**src/rtl/encrypter_mem_arbiter_if.sv**
```systemverilog
// Request/command bundle between the image loader, VGA fetch, the arbiter and the image memory.
// master: requesters plus memory read data; slave: the arbiter itself.
interface encrypter_mem_arbiter_if #(
    parameter int ADDR_WIDTH = 8,
    parameter int DATA_WIDTH = 8
);
    logic                  i_clear;
    logic                  o_busy;
    logic                  i_wr_valid;
    logic                  o_wr_ready;
    logic [ADDR_WIDTH-1:0] i_wr_addr;
    logic [DATA_WIDTH-1:0] i_wr_data;
    logic                  i_rd_valid;
    logic                  o_rd_ready;
    logic [ADDR_WIDTH-1:0] i_rd_addr;
    logic [DATA_WIDTH-1:0] o_rd_data;
    logic                  o_rd_data_valid;
    logic [ADDR_WIDTH-1:0] o_mem_addr;
    logic                  o_mem_write;
    logic [DATA_WIDTH-1:0] o_mem_data;
    logic [DATA_WIDTH-1:0] i_mem_data;

    modport master (
        output i_clear, i_wr_valid, i_wr_addr, i_wr_data, i_rd_valid, i_rd_addr, i_mem_data,
        input  o_busy, o_wr_ready, o_rd_ready, o_rd_data, o_rd_data_valid,
               o_mem_addr, o_mem_write, o_mem_data
    );

    modport slave (
        input  i_clear, i_wr_valid, i_wr_addr, i_wr_data, i_rd_valid, i_rd_addr, i_mem_data,
        output o_busy, o_wr_ready, o_rd_ready, o_rd_data, o_rd_data_valid,
               o_mem_addr, o_mem_write, o_mem_data
    );
endinterface

```
**src/rtl/encrypter_mem_arbiter.sv**
```systemverilog
// Single-port image memory arbiter (loader writes vs VGA reads) with a bulk clear sweep.
// Command +1 cycle, read data valid +1+MEM_LAT; readies are combinational and both low while clearing.
module encrypter_mem_arbiter #(
    parameter int                    ADDR_WIDTH   = 8,
    parameter int                    DATA_WIDTH   = 8,
    parameter int                    DEPTH        = 256,
    parameter int                    MEM_LAT      = 1,
    parameter int                    MAX_RD_BURST = 4,
    parameter logic [DATA_WIDTH-1:0] CLEAR_VALUE  = '0
) (
    input logic                    i_clk,
    input logic                    i_rst,
    encrypter_mem_arbiter_if.slave bus
);
    localparam int                    STREAK_W   = $clog2(MAX_RD_BURST + 1);
    localparam int                    CNT_W      = ADDR_WIDTH + 1;
    localparam logic [CNT_W-1:0]      CLR_LAST   = CNT_W'(DEPTH - 1);
    localparam logic [STREAK_W-1:0]   STREAK_MAX = STREAK_W'(MAX_RD_BURST);

    typedef enum logic {S_ARB, S_CLEAR} state_t;

    state_t                 state, state_nxt;
    logic [STREAK_W-1:0]    streak, streak_nxt;
    logic [CNT_W-1:0]       clr_cnt, clr_cnt_nxt;
    logic                   rd_gnt, wr_gnt;
    logic                   cmd_write;
    logic [ADDR_WIDTH-1:0]  cmd_addr, mem_addr_q;
    logic [DATA_WIDTH-1:0]  cmd_data, mem_data_q;
    logic                   mem_write_q;
    logic [MEM_LAT:0]       rd_pipe;

    always_comb begin
        state_nxt   = state;
        streak_nxt  = '0;
        clr_cnt_nxt = clr_cnt;
        rd_gnt      = 1'b0;
        wr_gnt      = 1'b0;
        cmd_write   = 1'b0;
        cmd_addr    = mem_addr_q;
        cmd_data    = mem_data_q;
        case (state)
            S_ARB: begin
                // Reads win contention until the streak limit, then one write is forced through.
                rd_gnt = bus.i_rd_valid && (!bus.i_wr_valid || (streak < STREAK_MAX));
                wr_gnt = bus.i_wr_valid && !rd_gnt;
                if (rd_gnt) begin
                    streak_nxt = (streak < STREAK_MAX) ? streak + STREAK_W'(1) : STREAK_MAX;
                    cmd_addr   = bus.i_rd_addr;
                end else if (wr_gnt) begin
                    cmd_write = 1'b1;
                    cmd_addr  = bus.i_wr_addr;
                    cmd_data  = bus.i_wr_data;
                end
                if (bus.i_clear) begin
                    state_nxt   = S_CLEAR;
                    clr_cnt_nxt = '0;
                end
            end
            S_CLEAR: begin
                cmd_write = 1'b1;
                cmd_addr  = clr_cnt[ADDR_WIDTH-1:0];
                cmd_data  = CLEAR_VALUE;
                if (clr_cnt == CLR_LAST) begin
                    state_nxt   = S_ARB;
                    clr_cnt_nxt = '0;
                end else begin
                    clr_cnt_nxt = clr_cnt + CNT_W'(1);
                end
            end
            default: state_nxt = S_ARB;
        endcase
    end

    always_ff @(posedge i_clk or posedge i_rst) begin
        if (i_rst) begin
            state       <= S_ARB;
            streak      <= '0;
            clr_cnt     <= '0;
            mem_addr_q  <= '0;
            mem_data_q  <= '0;
            mem_write_q <= 1'b0;
            rd_pipe     <= '0;
        end else begin
            state       <= state_nxt;
            streak      <= streak_nxt;
            clr_cnt     <= clr_cnt_nxt;
            mem_addr_q  <= cmd_addr;
            mem_data_q  <= cmd_data;
            mem_write_q <= cmd_write;
            // Tracks only granted reads, so idle-cycle reads of the held address are never flagged.
            rd_pipe     <= {rd_pipe[MEM_LAT-1:0], rd_gnt};
        end
    end

    assign bus.o_busy          = (state == S_CLEAR);
    assign bus.o_rd_ready      = rd_gnt;
    assign bus.o_wr_ready      = wr_gnt;
    assign bus.o_mem_addr      = mem_addr_q;
    assign bus.o_mem_data      = mem_data_q;
    assign bus.o_mem_write     = mem_write_q;
    assign bus.o_rd_data       = bus.i_mem_data;
    assign bus.o_rd_data_valid = rd_pipe[MEM_LAT];
endmodule

```
**src/flat_wrapper.sv**
```systemverilog
// flat-port wrapper written by rule: the top's interface ports become plain ports
module encrypter_mem_arbiter_flat 
#(
    parameter int                    ADDR_WIDTH   = 8,
    parameter int                    DATA_WIDTH   = 8,
    parameter int                    DEPTH        = 256,
    parameter int                    MEM_LAT      = 1,
    parameter int                    MAX_RD_BURST = 4,
    parameter logic [DATA_WIDTH-1:0] CLEAR_VALUE  = '0
)
  (i_clk, i_rst, bus_i_clear, bus_i_wr_valid, bus_i_wr_addr, bus_i_wr_data, bus_i_rd_valid, bus_i_rd_addr, bus_i_mem_data, bus_o_busy, bus_o_wr_ready, bus_o_rd_ready, bus_o_rd_data, bus_o_rd_data_valid, bus_o_mem_addr, bus_o_mem_write, bus_o_mem_data);
  encrypter_mem_arbiter_if #(.ADDR_WIDTH(ADDR_WIDTH), .DATA_WIDTH(DATA_WIDTH)) bus_i ();
  input logic i_clk;
  input logic i_rst;
  input wire logic [$bits(bus_i.i_clear)-1:0] bus_i_clear;
  input wire logic [$bits(bus_i.i_wr_valid)-1:0] bus_i_wr_valid;
  input wire logic [$bits(bus_i.i_wr_addr)-1:0] bus_i_wr_addr;
  input wire logic [$bits(bus_i.i_wr_data)-1:0] bus_i_wr_data;
  input wire logic [$bits(bus_i.i_rd_valid)-1:0] bus_i_rd_valid;
  input wire logic [$bits(bus_i.i_rd_addr)-1:0] bus_i_rd_addr;
  input wire logic [$bits(bus_i.i_mem_data)-1:0] bus_i_mem_data;
  output wire logic [$bits(bus_i.o_busy)-1:0] bus_o_busy;
  output wire logic [$bits(bus_i.o_wr_ready)-1:0] bus_o_wr_ready;
  output wire logic [$bits(bus_i.o_rd_ready)-1:0] bus_o_rd_ready;
  output wire logic [$bits(bus_i.o_rd_data)-1:0] bus_o_rd_data;
  output wire logic [$bits(bus_i.o_rd_data_valid)-1:0] bus_o_rd_data_valid;
  output wire logic [$bits(bus_i.o_mem_addr)-1:0] bus_o_mem_addr;
  output wire logic [$bits(bus_i.o_mem_write)-1:0] bus_o_mem_write;
  output wire logic [$bits(bus_i.o_mem_data)-1:0] bus_o_mem_data;
  assign bus_i.i_clear = bus_i_clear;
  assign bus_i.i_wr_valid = bus_i_wr_valid;
  assign bus_i.i_wr_addr = bus_i_wr_addr;
  assign bus_i.i_wr_data = bus_i_wr_data;
  assign bus_i.i_rd_valid = bus_i_rd_valid;
  assign bus_i.i_rd_addr = bus_i_rd_addr;
  assign bus_i.i_mem_data = bus_i_mem_data;
  assign bus_o_busy = bus_i.o_busy;
  assign bus_o_wr_ready = bus_i.o_wr_ready;
  assign bus_o_rd_ready = bus_i.o_rd_ready;
  assign bus_o_rd_data = bus_i.o_rd_data;
  assign bus_o_rd_data_valid = bus_i.o_rd_data_valid;
  assign bus_o_mem_addr = bus_i.o_mem_addr;
  assign bus_o_mem_write = bus_i.o_mem_write;
  assign bus_o_mem_data = bus_i.o_mem_data;
  encrypter_mem_arbiter #(.ADDR_WIDTH(ADDR_WIDTH), .DATA_WIDTH(DATA_WIDTH), .DEPTH(DEPTH), .MEM_LAT(MEM_LAT), .MAX_RD_BURST(MAX_RD_BURST), .CLEAR_VALUE(CLEAR_VALUE)) u_core (.i_clk(i_clk), .i_rst(i_rst), .bus(bus_i));
endmodule
```
**config.mk**
```make
export PLATFORM = ihp-sg13g2
export DESIGN_NAME = encrypter_mem_arbiter_flat
export DESIGN_NICKNAME = d
export VERILOG_FILES = /design/src/rtl/encrypter_mem_arbiter_if.sv /design/src/rtl/encrypter_mem_arbiter.sv /design/src/flat_wrapper.sv
export SDC_FILE = /design/constraint.sdc
export NUM_CORES = 1
export LEC_CHECK = 0
export BUFFER_PORTS_ARGS = -buffer_cell sg13g2_buf_2
export CAP_MARGIN = 15
export CORE_MARGIN = 25
export CORE_UTILIZATION = 45
export DETAILED_ROUTE_END_ITERATION = 10
export PLACE_DENSITY_LB_ADDON = 0.3
export SYNTH_ARGS = -nofsm -noshare
export SYNTH_HDL_FRONTEND = slang
export SYNTH_SLANG_ARGS = --single-unit
```
**constraint.sdc**
```tcl
create_clock -name i_clk -period 1.4 [get_ports i_clk]
set_clock_uncertainty 0.1 [all_clocks]
set_input_delay 0 -clock i_clk [delete_from_list [all_inputs] [get_ports i_clk]]
set_output_delay 0 -clock i_clk [all_outputs]
set_load 0.005 [all_outputs]
```
== Yosys cells after proc, flatten, opt, wreduce, memory -nomap -nowiden ==
Index checks and enable logic that the tools add are counted.

* Register bits after elaboration: 32
* Latch bits: 0
* RAM bits: 0
* Memory bits (read-only): 0
* Input port bits: 37
* Output and inout port bits: 29
* Memories kept: 0

* Add/subtract/negate cells: 2
* $mul: 0
* Divide/modulo/power cells: 0
* $lt $le $gt $ge: 1
* Equal/unequal tests: 5
* Shift-type cells: 0
* Mux-type cells: 20
* Bitwise logic cells: 1
* Reductions and logical operators: 6

{| class="wikitable"
|+ Operators with widths
! cell !! count
|-
| 8-bit 2-to-1 mux || 4
|-
| 8-bit one-hot mux with 2 select lines || 2
|-
| 9-bit 2-to-1 mux || 2
|-
| 9-bit one-hot mux with 2 select lines || 1
|-
| 9-bit by 1-bit adder with 9-bit output, second input constant || 1
|-
| 9-bit by 8-bit == test with 1-bit output, second input constant || 1
|-
| 3-bit 2-to-1 mux || 3
|-
| 1-bit 2-to-1 mux || 6
|-
| 2-bit != test, second input constant || 2
|-
| 1-bit one-hot mux with 2 select lines || 2
|-
| 3-bit by 1-bit adder with 3-bit output, second input constant || 1
|-
| 3-bit less-than comparator, second input constant || 1
|-
| 3-bit by 1-bit != test with 1-bit output, second input constant || 1
|-
| 1-bit logical AND || 2
|-
| 1-bit zero test || 2
|-
| 2-bit by 1-bit != test with 1-bit output, second input constant || 1
|-
| 2-bit AND reduction || 1
|-
| 1-bit logical OR || 1
|-
| 1-bit inverter || 1
|}

== Logic depth before layout (Yosys ltp) ==
Gate-level depths: netlist (run 1).

* Depth after elaboration: 8
* Depth in mapped cells: 6
* Gate-level depth less buffers: 4

== Worst setup path after synthesis (run 1) ==
OpenSTA, ideal clock, no wires.

* Path type: reg-to-reg
* Start point: reg u_core.clr_cnt[1]
* End point: reg u_core.clr_cnt[7]
* Library setup time: 0.127 ns
* Arrival: 0.797 ns
* Required time: 1.173 ns
* Slack: 0.376 ns
* Cell stages (with the launch flop): 5
* Path buffers: 0
* Clock period less this slack: 1.024 ns
* Cells stage by stage: dfrbpq_1 and4_2 nand4_1 xnor2_1 o21ai_1

* Longest elaborated chain between the ends: 3
* Elaborated cells on any way between the ends: 4
* Those cells by class: add/sub: 1; eq/ne: 1; mux: 2

{| class="wikitable"
|+ Ends and longest elaborated chain
! item !! RTL line !! text
|-
| start, declared || encrypter_mem_arbiter.sv:24 || <nowiki>logic [CNT_W-1:0] clr_cnt, clr_cnt_nxt;</nowiki>
|-
| start signal, assigned || encrypter_mem_arbiter.sv:86 || <nowiki>clr_cnt <= clr_cnt_nxt;</nowiki>
|-
| 9-bit by 1-bit adder with 9-bit output / 9-bit by 8-bit == test with 1-bit output (equally long branches) || encrypter_mem_arbiter.sv:67, encrypter_mem_arbiter.sv:63 ||
|-
| 9-bit 2-to-1 mux * || encrypter_mem_arbiter.sv:63 || <nowiki>if (clr_cnt == CLR_LAST) begin</nowiki>
|-
| 9-bit one-hot mux with 2 select lines * || encrypter_mem_arbiter.sv:41 || <nowiki>case (state)</nowiki>
|}

Mark *: on every way between the ends. The rest lies on a longest branch, timed or not.
A chain may end at the register's enable or synchronous reset.

== Final worst setup path (run 1) ==
* Start point: in bus_i_rd_valid
* End point: reg u_core.mem_addr_q[3], in the netlist u_core.bus.o_mem_addr[3]

* Longest elaborated chain between the ends: 4
* Elaborated cells on any way between the ends: 6
* Those cells by class: eq/ne: 1; mux: 2; reduce/logical: 3

{| class="wikitable"
|+ Ends and longest elaborated chain
! item !! RTL line !! text
|-
| start, declared || flat_wrapper.sv:19 || <nowiki>input wire logic [$bits(bus_i.i_rd_valid)-1:0] bus_i_rd_valid;</nowiki>
|-
| 1-bit logical AND * || encrypter_mem_arbiter.sv:44 || <nowiki>rd_gnt = bus.i_rd_valid && (!bus.i_wr_valid || (streak < STREAK_MAX));</nowiki>
|-
| 1-bit zero test || encrypter_mem_arbiter.sv:45 || <nowiki>wr_gnt = bus.i_wr_valid && !rd_gnt;</nowiki>
|-
| 1-bit logical AND || encrypter_mem_arbiter.sv:45 ||
|-
| 3-bit by 1-bit != test with 1-bit output (no line) || n/a ||
|-
| end signal, assigned || encrypter_mem_arbiter.sv:87 || <nowiki>mem_addr_q <= cmd_addr;</nowiki>
|-
| end, declared || encrypter_mem_arbiter.sv:27 || <nowiki>logic [ADDR_WIDTH-1:0] cmd_addr, mem_addr_q;</nowiki>
|}

Marks and branches as above.

==> impl_metrics.ini, run 1 <==
[status]
outcome = completed

[timing]
setup_tns_ns = 0
grt_setup_unrepaired = false
hold_violations = 0
fin_crit_sh_pct = 91.9
drv_fanout = 0
setup_viol = 0
worst_slew_pin_slew_ns = 0.228
slew_violations = 0
hold_ws_ns = 0.00714
relSlewSlack_pct = 90.9
setup_ws_ns = 0.113
fmax_ghz = 0.777
fin_crit_ns = 1.29

[critical_path]
reg2reg_slack_ns = 0.20
endpoint = u_core.bus.o_mem_addr[3]$_DFFE_PP0P_
endpoint_kind = flop
reg2reg_to = u_core.bus.o_mem_addr[3]$_DFFE_PP0P_
rr_startpoint = u_core.streak[2]$_DFF_PP0_
worstRegToRegCells = 5
startpoint = bus_i_rd_valid
path_class = primary input to flop
crit_fanout = 8
required_ns = 1.39
worstPathArrival_ns = 1.28
startpoint_type = primary input

[synthesis]
synthTopCellsByArea = dfrbpq_1 (56%), o21ai_1 (8.1%), inv_1 (3.3%), nand3_1 (3.3%), a21oi_1 (2.9%)
ys_warn_count = 1
synth_cell_type_count = 24
yosysTopAreaCellShare_pct = 56.3
syn_area_sq_um = 2790
synth_nets = 203
syn_inst = 166
postSynthAreaPerCell_sq_um = 16.8
yosysTopAreaCell = dfrbpq_1
ys_seq_area_share_pct = 56.3
yosys_register_bits = 32

[die]
coreArea_sq_um = 5910
n_tap_cell = 0
dieArea_sq_um = 16600
fp-row-count = 20
ios = 66
start_util_pct = 47.1
die_h_um = 129
fp.dieW_um = 129

[cells_and_area]
drive_above_1_share_pct = 24.2
n_antenna_cell = 0
design_area_sq_um = 3850
nets = 295
area_delta_synth_final_pct = 38.2

[clocking]
clk_pin_slew_ns = 0.04
cts_buffer_depth = 2
clkSinkCount = 32
cts_tree = done
worstSkewPairLatency_ns = 0.22
cts_buffers = 9
htree_levels = 3
root_buffer = buf_4

[routing]
wire_per_inst_um = 26.8
drtIter0Drc = 100
dr.pass1.iters = 4
vias = 1462
ant_nets = 0
drc_errors = 0
wirelength_um = 6860
vias_per_cell = 5.71

[place]
dp_slack_ns = 0.296
gp_routability_congestion = 0.549
dp_hpwl_um = 5180
place_area_sq_um = 3210
numPortBuffers = 49

[pwr]
ir_drop_mv = 4.00
p_leak_nw = 162
p_per_area_nw_per_um2 = 654

[global_routing]
globalRoute.totalOverflow = 0
grt_antenna_before_repair = 0
grt_max_degree = 9
grt_pass1_wl_um = 10300
grt_pass1_vias = 1473
grt.total_usage_pct = 5.82

[run]
maxCapViolCount = 0

[min_path]
hold_class = primary input to flop
how the worst min path moves through the flow:
stage	startpoint	end	cells past startpoint	slack, ns
3_5_place_dp	bus_i_mem_data[2]	bus_o_rd_data[2]	0	-0.1
6_report	bus_i_rd_addr[4]	u_core.bus.o_mem_addr[4]$_DFFE_PP0P_	4	0.007
3_3_place_gp	bus_i_mem_data[2]	bus_o_rd_data[2]	0	-0.1
2_1_floorplan	bus_i_mem_data[0]	bus_o_rd_data[0]	1	-0.05
4_1_cts	bus_i_rd_addr[4]	u_core.bus.o_mem_addr[4]$_DFFE_PP0P_	4	0.005
5_1_grt	bus_i_rd_addr[4]	u_core.bus.o_mem_addr[4]$_DFFE_PP0P_	4	0.01
flip-flops by register name, indices dropped and copies added (netlist names):
| signal | count |
|---|---|
| u_core.bus.o_mem_data | 8 |
| u_core.bus.o_mem_addr | 8 |
| u_core.bus.o_mem_write | 1 |
| u_core.rd_pipe | 2 |
| u_core.streak | 3 |
| u_core.bus.o_busy | 1 |
| u_core.clr_cnt | 9 |
synth_stat cells (all sizes together):
| cell type | instances |
|---|---|
| nand3 | 10 |
| nand4 | 1 |
| o21ai | 25 |
| xor2 | 4 |
| nor2 | 4 |
| nand2b | 7 |
| nor4 | 2 |
| or2 | 1 |
| a22oi | 7 |
| a21oi | 9 |
| inv | 17 |
| nand2 | 13 |
| xnor2 | 4 |
| buf | 15 |
| or3 | 1 |
| and4 | 1 |
| nor3 | 2 |
| dfrbpq | 32 |
| a221oi | 2 |
| and2 | 9 |
area by class of cell:
class,instances,area (sq um)
Fill cell,282,2060
Sequential cell,32,1570
Timing Repair Buffer,96,1070
Multi-Input combinational cell,102,992
Clock buffer,9,131
Inverter,17,92.5
layer usage:
layer / global-route usage [%] / wire length, um
Metal5: 0 / 0
Metal3: 9.35 / 3150
Metal2: 14.4 / 3520
Metal4: 0.172 / 189
cell families (layout without fill, tap and decap cells):
logic type      Yosys count  count (layout)  share of synthesized area [%]
flops                    32              32                           56.3
simple gates             51              51                           16.6
xor+xnor                  8               8                           4.17
buf+inv                  32             122                           8.14
compound gates           43              43                           14.8
per-stage QoR:
step           utilization (%)  power, mW  std cells
2_1_floorplan                -       1.84        166
3_3_place_gp              54.3       2.01        216
3_5_place_dp              54.3       2.03        216
4_1_cts                   65.1       2.54        256
5_1_grt                   65.1       2.65        256
6_report                  65.1       2.52        256
power by group:
| group | internal (mW) | switching [mW] |
|---|---|---|
| Clock | 0.235 | 0.210 |
| Combinational | 0.256 | 0.189 |
| Sequential | 1.51 | 0.118 |
| Total | 2.00 | 0.517 |
critical path, cell delays in order:
cell           delay (ns)
dlygate4sd3_1        0.35
buf_2                0.10
buf_1                0.16
nand2_2              0.13
a22oi_1              0.10
dlygate4sd3_1        0.39
a21oi_1              0.06
placed cells by master (no fill, tap or decap):
cell type       n
a21oi_1         9
a221oi_1        2
a22oi_1         7
and2_1          9
and4_2          1
buf_1          16
buf_2          49
buf_4           9
dfrbpq_1       32
dlygate4sd3_1  31
inv_1          17
nand2_1        11
nand2_2         2
nand2b_1        7
nand3_1        10
nand4_1         1
nor2_1          4
nor3_1          1
nor3_2          1
nor4_1          2
o21ai_1        25
or2_1           1
or3_1           1
xnor2_1         4
xor2_1          4
repair_timing:
item,4_1_cts,5_1_grt
resized for setup,0,0
setup buffers,0,0
endpoints found under the hold margin,34,0
hold buffers,31,0
No activity file was read; power rests on OpenSTA's default activity.
==> run 2: changes to the inputs <==
- CORE_UTILIZATION: 45 -> 30
- clock period: 1.4 -> 1.6 ns (I/O delays scaled with it)
==> run 2 against run 1 <==
First-iteration DRC count fell by 7.0%. Worst setup slack got worse by 0.029 ns. Utilization fell by 21 points. Worst hold slack improved by 0.0080 ns. Wire length rose by 0.63%. Final cell count rose by 2.7%. Non-clock buffer count rose by 7. Die area rose by 29%.
==> impl_metrics.ini, run 2 (same netlist as run 1, synthesis figures left out) <==
[status]
outcome = completed

[global_routing]
grt_max_degree = 9
globalRoute.totalOverflow = 0
grt_pass1_vias = 1519
grt.total_usage_pct = 4.61
grt_pass1_wl_um = 10700
grt_antenna_before_repair = 0

[routing]
vias = 1413
wirelength_um = 6910
vias_per_cell = 5.37
wl_metal4_um = 54
dr.pass1.iters = 4
wirelength_metal2_um = 4120
wire_per_inst_um = 26.3
ant_nets = 0
drc_errors = 0
drtIter0Drc = 93
metal3_length_um = 2730

[critical_path]
critical_path.top_delay_family = buffers and inverters
startpoint_type = primary input
path_cells = dlygate4sd3_1 -> buf_2 -> buf_1 -> nand2_2 -> buf_1 -> a22oi_1 -> dlygate4sd3_1 -> a221oi_1
path_buf_inv = 5
worstRegToRegCells = 6
critPathMaxStageDelay_ns = 0.40
rr_startpoint = u_core.bus.o_busy$_DFF_PP0_
path_class = primary input to flop
required_ns = 1.58
reg2reg_to = u_core.bus.o_mem_data[1]$_DFFE_PP0P_
cp_slowest_cell = dlygate4sd3_1
crit_fanout = 7
reg2reg_slack_ns = 0.19
endpoint_kind = flop
worstPathArrival_ns = 1.50

[die]
n_tap_cell = 0
fp-row-count = 25
die_h_um = 146
dieArea_sq_um = 21400
coreArea_sq_um = 9030
fp.dieW_um = 146
ios = 66
start_util_pct = 30.9

[timing]
grt_setup_unrepaired = false
fin_crit_sh_pct = 94.7
relSlewSlack_pct = 91.5
setup_viol = 0
setup_tns_ns = 0
fmax_ghz = 0.660
worst_slew_pin_slew_ns = 0.213
drv_fanout = 0
hold_violations = 0
slew_violations = 0
setup_ws_ns = 0.0843
fin_crit_ns = 1.52

[cells_and_area]
largest_reg_flops = 9
area_delta_synth_final_pct = 42.6
final_common_cell = buf_2
final_cell_mix = buf_2 (50), dlygate4sd3_1 (39), dfrbpq_1 (32)
fillerInstances = 559
multi_input_area_sq_um = 992
drive_above_1_share_pct = 24.0
regArea_sq_um = 1570
n_antenna_cell = 0
design_area_sq_um = 3980
top_register = u_core.clr_cnt
nets = 302
utilization_pct = 44.0

[clocking]
cts_buffer_depth = 2
clk_pin_slew_ns = 0.04
cts_tree = done
cts_buffers = 9
cts-resized-gates = 0
worstSkewPairLatency_ns = 0.22
clkSinkCount = 32
root_buffer = buf_4
htree_levels = 3

[run]
maxCapViolCount = 0

[pwr]
ir_drop_mv = 5.62
p_per_area_nw_per_um2 = 555
p_leak_nw = 342

[place]
numPortBuffers = 49
dp_slack_ns = 0.498
place_area_sq_um = 3210
dp_hpwl_um = 4710
gp_routability_congestion = 0.510

[min_path]
hold_class = primary input to asynchronous set/reset pin
## run 2: changes by cell type in the layout (fill, tap and decap cells not counted), sizes merged
cell and delta:
buf -1, dlygate4sd3 +8
## run 2: metrics by stage
stage	cells	hold slack, ns	power, mW
after CTS	263	0.0151	2.22
final	263	0.0152	2.20
after floorplan	166	-0.0465	1.61
after detailed placement	215	-0.100	1.77
after global placement	215	-0.100	1.77
after global routing	263	0.0153	2.33
## run 2: where the power goes
| part | internal [mW] | switching, mW |
|---|---|---|
| sequential | 1.32 | 0.103 |
| clock | 0.205 | 0.188 |
| combinational | 0.232 | 0.154 |
## run 2: final cells by class
type,count,share of cell area (%)
Sequential cell,32,39.4
Multi-Input combinational cell,102,25.0
Timing Repair Buffer,103,30.0
Inverter,17,2.33
Clock buffer,9,3.29
## run 2: how the worst max path moves through the flow
stage,from,depth (start not counted),slack (ns),endpoint
floorplan,u_core.clr_cnt[1]$_DFFE_PP0P_,4,0.58,u_core.clr_cnt[7]$_DFFE_PP0P_
global placement,u_core.clr_cnt[0]$_DFFE_PP0P_,4,0.50,u_core.bus.o_busy$_DFF_PP0_
detailed placement,u_core.clr_cnt[0]$_DFFE_PP0P_,4,0.50,u_core.clr_cnt[7]$_DFFE_PP0P_
CTS,bus_i_rd_valid,8,0.09,u_core.bus.o_mem_addr[7]$_DFFE_PP0P_
global route,bus_i_rd_valid,8,0.03,u_core.bus.o_mem_addr[7]$_DFFE_PP0P_
finish,bus_i_rd_valid,8,0.08,u_core.bus.o_mem_addr[7]$_DFFE_PP0P_
## run 2: timing repair
action                                 CTS  global route
setup buffers                            0             0
endpoints found under the hold margin   37             0
hold buffers                            39             0
## run 2: metal layers
layer	track usage (%)	vias to the layer above	part of all wire, %
Metal2	13.1	620	60
Metal1	-	777	-
Metal3	6.21	16	40
Metal4	0	0	0.78
Metal5	0	-	0
==> run 3: changes to the inputs <==
- PLACE_DENSITY_LB_ADDON: 0.3 -> 0.25
- SETUP_SLACK_MARGIN: default -> 0.05
==> run 3 against run 2 <==
Sequential power barely moved. Die area did not move. Total power decreased by 0.57%. Wire length down 5.5%. Critical path type is now flop to flop. Largest cell class unchanged. Highest routed layer unchanged.
==> impl_metrics.ini, run 3 (same netlist as run 1, synthesis figures left out) <==
[status]
outcome = completed

[die]
dieArea_sq_um = 21400
fp-row-count = 25
fp.dieW_um = 146
n_tap_cell = 0
coreArea_sq_um = 9030
die_h_um = 146
start_util_pct = 30.9
ios = 66

[pwr]
p_per_area_nw_per_um2 = 560
ir_drop_mv = 4.30
pwr-share-comb_pct = 17.3
p_int_mw = 1.76
p_sw_share_pct = 19.7
p_leak_nw = 341
p_seq_share_pct = 65.3
p_clk_share_pct = 17.4
netSwitchingPower_uw = 432

[critical_path]
cp_slowest_cell = dlygate4sd3_1
crit_top_cell = nand2_2
critPathMaxStageDelay_ns = 0.41
endpoint_kind = flop
required_ns = 1.58
crit_fanout = 7
worstPathArrival_ns = 1.39
path_class = flop to flop
startpoint_type = flop
path_cells = nand2_2 -> nand2_2 -> buf_1 -> a22oi_1 -> dlygate4sd3_1 -> a221oi_1

[clocking]
cts_buffer_depth = 2
cts_buffers = 9
clk_pin_slew_ns = 0.04
cts_setup_buffers = 0
cts_tree = done
htree_levels = 3
root_buffer = buf_4
worstSkewPairLatency_ns = 0.22
cts-resized-gates = 0
clkSinkCount = 32
ctsHoldBuffers = 36

[timing]
setup_tns_ns = 0
setup_ws_ns = 0.190
fin_crit_sh_pct = 88.1
drv_fanout = 0
hold_ws_ns = 0.0217
slew_violations = 0
setup_viol = 0
worst_slew_pin_slew_ns = 0.240
fmax_ghz = 0.709
fin_crit_ns = 1.41
relSlewSlack_pct = 90.4
hold_violations = 0
grt_setup_unrepaired = false

[routing]
wirelength_um = 6520
ant_nets = 0
vias_per_cell = 5.23
dr.pass1.iters = 4
wire_per_inst_um = 25.2
drtIter0Drc = 51
vias = 1354
drc_errors = 0

[min_path]
hold_class = primary input to flop

[global_routing]
grt.total_usage_pct = 4.34
grt_pass1_vias = 1472
globalRoute.totalOverflow = 0
grt_antenna_before_repair = 0
grt_max_degree = 9
grt_pass1_wl_um = 9910

[cells_and_area]
area_delta_synth_final_pct = 40.6
multi_input_area_sq_um = 992
n_antenna_cell = 0
drive_above_1_share_pct = 23.9
regArea_sq_um = 1570
final_common_cell = buf_2
nets = 298
fillerInstances = 570
final_cell_mix = buf_2 (49), dlygate4sd3_1 (36), dfrbpq_1 (32)
fin_cells = 259
largest_reg_flops = 9
top_register = u_core.clr_cnt

[place]
gp_routability_congestion = 0.500
dp.cells = 214
numPortBuffers = 49
dp_slack_ns = 0.496
dp_hpwl_um = 4780

[run]
maxCapViolCount = 0
==> run 3: power by group through the flow <==
| stage | Clock, mW | Sequential, mW | Combinational, mW |
|---|---|---|---|
| floorplan | 0 | 1.41 | 0.199 |
| global placement | 0 | 1.44 | 0.331 |
| detailed placement | 0 | 1.44 | 0.331 |
| CTS | 0.397 | 1.43 | 0.389 |
| global route | 0.430 | 1.45 | 0.431 |
| finish | 0.381 | 1.43 | 0.380 |
==> run 3: area by class of cell <==
type / count / share of cell area (%)
multi-input cells: 102 / 25.3
repair buffers: 99 / 28.9
flip-flops and latches: 32 / 40.0
clock buffers: 9 / 3.33
inverters: 17 / 2.36
==> run 3: path summary, 6_finish.rpt <==
check                                            start                                   end  slack [ns]  cells past startpoint
setup / recovery            u_core.streak[2]$_DFF_PP0_  u_core.bus.o_mem_addr[7]$_DFFE_PP0P_        0.19                      6
hold / removal                        bus_i_rd_addr[0]  u_core.bus.o_mem_addr[0]$_DFFE_PP0P_        0.02                      4
setup reg to reg            u_core.streak[2]$_DFF_PP0_  u_core.bus.o_mem_addr[7]$_DFFE_PP0P_        0.19                      6
hold reg to reg            u_core.rd_pipe[0]$_DFF_PP0_           u_core.rd_pipe[1]$_DFF_PP0_        0.09                      0
max in group asynchronous                        i_rst         u_core.clr_cnt[2]$_DFFE_PP0P_        0.53                      5
min in group asynchronous                        i_rst  u_core.bus.o_mem_data[6]$_DFFE_PP0P_        0.32                      3
==> run 3: per-stage QoR <==
stage	power, mW	cell area, sq um	utilization (%)
3_3_place_gp	1.77	3200	35.4
3_5_place_dp	1.77	3200	35.4
4_1_cts	2.22	3920	43.4
2_1_floorplan	1.61	2790	-
6_report	2.19	3920	43.4
5_1_grt	2.31	3920	43.4
==> run 3: metal layers <==
layer | track usage [%] | wire [um] | share of wire (%) | vias up
Metal1 | - | - | - | 766
Metal2 | 11.4 | 3670 | 56 | 584
Metal3 | 6.55 | 2840 | 43 | 4
Metal4 | 0 | 21 | 0.32 | 0
Metal5 | 0 | 0 | 0 | -
==> run 3: critical path: cells and delay by family, from the launching register on <==
kind	cells	cell delay [ns]
compound gates	2	0.25
flops	1	0.22
buf+inv	2	0.57
simple gates	2	0.14
